### config.mk
export PLATFORM = ihp-sg13g2
export DESIGN_NAME = uart_tx_framer
export DESIGN_NICKNAME = d
export VERILOG_FILES = /design/src/rtl/uart_tx_framer.sv
export SDC_FILE = /design/constraint.sdc
export NUM_CORES = 1
export LEC_CHECK = 0
export BUFFER_PORTS_ARGS = -buffer_cell sg13g2_buf_2
export CAP_MARGIN = 20
export CORE_MARGIN = 35
export CORE_UTILIZATION = 25
export CTS_BUF_LIST = sg13g2_buf_4
export CTS_CLUSTER_DIAMETER = 200
export DETAILED_ROUTE_END_ITERATION = 7
export PLACE_DENSITY = 0.46
export SLEW_MARGIN = 20
export SYNTH_ARGS = -nofsm -noshare
export SYNTH_HDL_FRONTEND = slang
export SYNTH_SLANG_ARGS = --single-unit
### constraint.sdc
create_clock -name CLK -period 2.5 [get_ports CLK]
set_clock_uncertainty 0.1 [all_clocks]
set_input_delay 0.5 -clock CLK [delete_from_list [all_inputs] [get_ports CLK]]
set_output_delay 0.5 -clock CLK [all_outputs]
set_load 0.03 [all_outputs]
### src/rtl/uart_tx_framer.sv
// uart_tx_framer
//
// Serialises one parallel word per request into an asynchronous frame:
// start bit (0), DATA_WIDTH data bits LSB first, an optional even/odd parity
// bit, then STOP_BITS stop bits (1). Every bit lasts CLKS_PER_BIT clocks.
//
// Parameters
//   DATA_WIDTH   data bits per frame (5..9)
//   CLKS_PER_BIT clock cycles per serial bit (>= 2)
//   STOP_BITS    number of stop bits (1 or 2)
//
// Ports
//   CLK        system clock, rising edge
//   RST        synchronous active-high reset
//   P_DATA     parallel word to transmit
//   Data_Valid request strobe
//   PAR_EN     1 = append a parity bit
//   PAR_TYP    0 = even parity, 1 = odd parity
//   TX_OUT     registered serial line, idle high
//   Busy       registered, high while a frame is on the line
//
// Handshake: a request is a single clock with Data_Valid=1 while the framer
// is idle. The word and the parity settings are captured on that edge, and
// Busy rises on the following edge together with the start bit. Requests
// made while the framer is not idle are dropped, not queued. Busy falling
// means the line is free; the framer can accept again in that same cycle.
module uart_tx_framer #(
  parameter int DATA_WIDTH   = 8,
  parameter int CLKS_PER_BIT = 16,
  parameter int STOP_BITS    = 1
) (
  input  logic                  CLK,
  input  logic                  RST,
  input  logic [DATA_WIDTH-1:0] P_DATA,
  input  logic                  Data_Valid,
  input  logic                  PAR_EN,
  input  logic                  PAR_TYP,
  output logic                  TX_OUT,
  output logic                  Busy
);

  localparam int CNT_W = $clog2(CLKS_PER_BIT);
  localparam int IDX_W = $clog2(DATA_WIDTH);

  typedef enum logic [2:0] {
    IDLE   = 3'd0,
    START  = 3'd1,
    DATA   = 3'd2,
    PARITY = 3'd3,
    STOP   = 3'd4
  } state_t;

  state_t                state;
  state_t                state_next;
  logic [CNT_W-1:0]      bit_cnt;
  logic [IDX_W-1:0]      bit_idx;
  logic                  stop_cnt;
  logic [DATA_WIDTH-1:0] data_q;
  logic                  par_en_q;
  logic                  par_q;
  logic                  line;
  logic                  bit_done;
  logic                  last_bit;
  logic                  last_stop;

  assign bit_done  = (bit_cnt == CNT_W'(CLKS_PER_BIT - 1));
  assign last_bit  = (bit_idx == IDX_W'(DATA_WIDTH - 1));
  // With one stop bit the first stop period is already the last one.
  assign last_stop = (STOP_BITS == 1) || stop_cnt;

  // Next state and the line level belonging to the current state.
  always_comb begin
    state_next = state;
    line       = 1'b1;
    case (state)
      IDLE: begin
        if (Data_Valid) state_next = START;
      end
      START: begin
        line = 1'b0;
        if (bit_done) state_next = DATA;
      end
      DATA: begin
        line = data_q[bit_idx];
        if (bit_done && last_bit) state_next = par_en_q ? PARITY : STOP;
      end
      PARITY: begin
        line = par_q;
        if (bit_done) state_next = STOP;
      end
      STOP: begin
        if (bit_done && last_stop) state_next = IDLE;
      end
      default: state_next = IDLE;
    endcase
  end

  // The outputs are registered from the current state, so the line follows
  // the state by one clock: a request accepted at one edge shows its start
  // bit from the next edge, and Busy drops one edge after the state is IDLE.
  always_ff @(posedge CLK) begin
    if (RST) begin
      state    <= IDLE;
      bit_cnt  <= '0;
      bit_idx  <= '0;
      stop_cnt <= 1'b0;
      data_q   <= '0;
      par_en_q <= 1'b0;
      par_q    <= 1'b0;
      TX_OUT   <= 1'b1;
      Busy     <= 1'b0;
    end else begin
      state  <= state_next;
      TX_OUT <= line;
      Busy   <= (state != IDLE);
      if (state == IDLE) begin
        bit_cnt  <= '0;
        bit_idx  <= '0;
        stop_cnt <= 1'b0;
        if (Data_Valid) begin
          data_q   <= P_DATA;
          par_en_q <= PAR_EN;
          // Parity is fixed at acceptance: odd parity is the inverted XOR.
          par_q    <= (^P_DATA) ^ PAR_TYP;
        end
      end else begin
        bit_cnt <= bit_done ? '0 : bit_cnt + CNT_W'(1);
        if (state == DATA && bit_done && !last_bit) begin
          bit_idx <= bit_idx + IDX_W'(1);
        end
        if (state == STOP && bit_done) begin
          stop_cnt <= ~stop_cnt;
        end
      end
    end
  end

endmodule

==> impl_metrics.env <==
export IMPL_numCtsBuffers=5
export IMPL_layout_setup_ws_ns=1.24
export IMPL_io_buffers=14
export IMPL_ios=15
export IMPL_grt_start_max_net_pins=9
export IMPL_tightestPinTransition_ns=0.280
export IMPL_setup_viol=0
export IMPL_firstDrtPassIters=4
export IMPL_dieArea_um2=26200
export IMPL_leakagePower_nw=348
export IMPL_worstSetupPathType="reg -> reg"
export IMPL_pre_cts_ws_ns=1.14
export IMPL_status="finished clean"
export IMPL_syn_cell_area_um2=2100
export IMPL_first_iter_violations=38
export IMPL_gp_congestion=0.500
export IMPL_max_vdd_ir_drop_mv=1.68
export IMPL_num_rows=23
export IMPL_min_delay_start="data_q[7]"
export IMPL_die_height_um=162
export IMPL_worstSkewPairLatency_ns=0.19
export IMPL_drv_cap=0
export IMPL_diodes=0
export IMPL_drc=0
export IMPL_ff2ff_path_depth=5
export IMPL_regToRegSetupSlack_ns=1.24
export IMPL_fillers=554
export IMPL_final_cell_area_um2=2430
export IMPL_hold_buffers=0
export IMPL_cp_max_fo=7
export IMPL_crit_path_end_kind="register"
export IMPL_syn_area_per_cell_um2=17.3
export IMPL_grt_antenna_before_repair=0
export IMPL_yosysTopAreaCell="dfrbpq_1"
export IMPL_nets=177
export IMPL_grt_overflow_total=0
export IMPL_crit_path_start_kind="register"
export IMPL_dpl_instance_area_um2=2340
export IMPL_floorplan_initialDensity=0.264
export IMPL_holdWs_ns=0.205
export IMPL_relSlewSlack=0.888
export IMPL_reg2reg_from="state[2]"
export IMPL_coreArea_um2=7970
export IMPL_synthTopCellsByArea="dfrbpq_1, nand2_1, a21oi_1"
export IMPL_clock_path_buffers=2
export IMPL_cts_resized=0
export IMPL_final_period_utilization=0.503
export IMPL_syn_to_final_growth_pct=15.3
export IMPL_syn_inst=122
export IMPL_yosysTopAreaCellShare=0.512
export IMPL_avgRoutedWirePerCell_um=22.0
export IMPL_nWellTaps=0
export IMPL_ys_types=29
export IMPL_finalCoreUtilization=0.304
export IMPL_max_freq_mhz=795
export IMPL_drive_gt1_frac=0.128
export IMPL_cts_sinks=22
export IMPL_detail_route_antenna_nets=0
export IMPL_cts_tree="done"
export IMPL_via_count=909
export IMPL_cp_data_required_time_ns=2.48
export IMPL_ys_seq_elements=22
export IMPL_grt_pass1_vias=872
export IMPL_cts_root_buf="buf_4"
export IMPL_rsz0062_at_grt="no"
export IMPL_tns_ns=0
export IMPL_clk_pin_slew_worst_paths_ns=0.04
export IMPL_hold_viol=0
export IMPL_grtUsageTotal=0.0197
export IMPL_power_density_nw_per_um2=294
export IMPL_fin_crit_ns=1.26
export IMPL_min_path_cells=2
export IMPL_ys_warnings_count=1
export IMPL_vias_per_cell=5.54
export IMPL_cts_htree_levels=2
export IMPL_die_w_um=162
export IMPL_dp_hpwl_um=2870
export IMPL_ys_seq_area_frac=0.512
export IMPL_drv_fanout=0
export IMPL_slew_violations=0
export IMPL_startpoint="state[2]"
export IMPL_cts_setup_buffers=0
export IMPL_cp_arrival_ns=1.23
export IMPL_hold_path_class="reg -> reg"
export IMPL_drt_total_wl_um=3600
export IMPL_grt_pass1_wl_um=5580
## worst max-delay path, cell delays in order (launching register included)
cell      delay (ns)
dfrbpq_1        0.22
nor3_1          0.20
nand2_1         0.19
buf_1           0.17
or4_1           0.22
nand3b_1        0.04
## per-layer routing
metal | routed length, um | global-route usage | vias up | share of wire
Metal4 | 73 | 0 | 0 | 0.020
Metal3 | 1800 | 0.0368 | 20 | 0.50
Metal1 | - | - | 491 | -
Metal2 | 1730 | 0.0422 | 398 | 0.48
Metal5 | 0 | 0 | - | 0
## report_power, final
group / switching, mW / total [mW] / internal, mW
Combinational: 0.0326 / 0.0576 / 0.0250
Sequential: 0.00644 / 0.500 / 0.494
Clock: 0.0780 / 0.154 / 0.0761
## path summary, 6_finish.rpt
check,endpoint
setup reg to reg,par_q
hold / removal,data_q[7]
hold reg to reg,data_q[7]
setup / recovery,par_q
## kinds of logic after synthesis
| family | share of synthesized area |
|---|---|
| simple gates | 0.227 |
| flops | 0.512 |
| compound gates | 0.0991 |
| buf+inv | 0.0534 |
| xor+xnor | 0.0690 |
| mux | 0.0362 |
| other cells | 0.00345 |
## metrics by stage
stage               total power [mW]  instances
floorplan                      0.548        143
global placement               0.563        157
detailed placement             0.564        157
CTS                            0.720        164
global route                   0.740        164
finish                         0.712        164
## sequential cells by signal, summed over array words and instances, names as in the netlist
signal / flops
par_q: 1
par_en_q: 1
TX_OUT: 1
bit_idx: 3
data_q: 8
bit_cnt: 4
state: 3
Busy: 1
## final cells by class
class / count / area (um^2) / share of cell area
clock buffer: 5 / 72.6 / 0.0299
multi-input combinational: 88 / 907 / 0.374
timing repair buffer: 20 / 171 / 0.0703
tie: 22 / 160 / 0.0658
sequential: 22 / 1080 / 0.444
inverter: 5 / 27.2 / 0.0112
clock inverter: 2 / 10.9 / 0.00449
## synthesized netlist by cell type (all sizes together)
library cell and instances:
xor2 2, nor3 2, nand4 3, o21ai 4, nand3 3, and2 1, nand3b 3, a21oi 14
xnor2 8, a21o 2, or3 2, tiehi 1, nor2 9, or2 2, nor2b 1, buf 6
nor4 1, inv 5, or4 2, dfrbpq 22, nand2 24, mux4 2, nand2b 2, a221oi 1
## layout by cell type, fill, tap and decap left out, types with 5 or more instances in the layout
cell,Yosys,final
a21oi_1,13,13
buf_1,2,6
buf_2,1,14
buf_4,1,5
dfrbpq_1,22,22
inv_1,5,7
nand2_1,24,24
nor2_1,9,9
tiehi,1,22
xnor2_1,8,8
(Power assumes the default switching activity.)
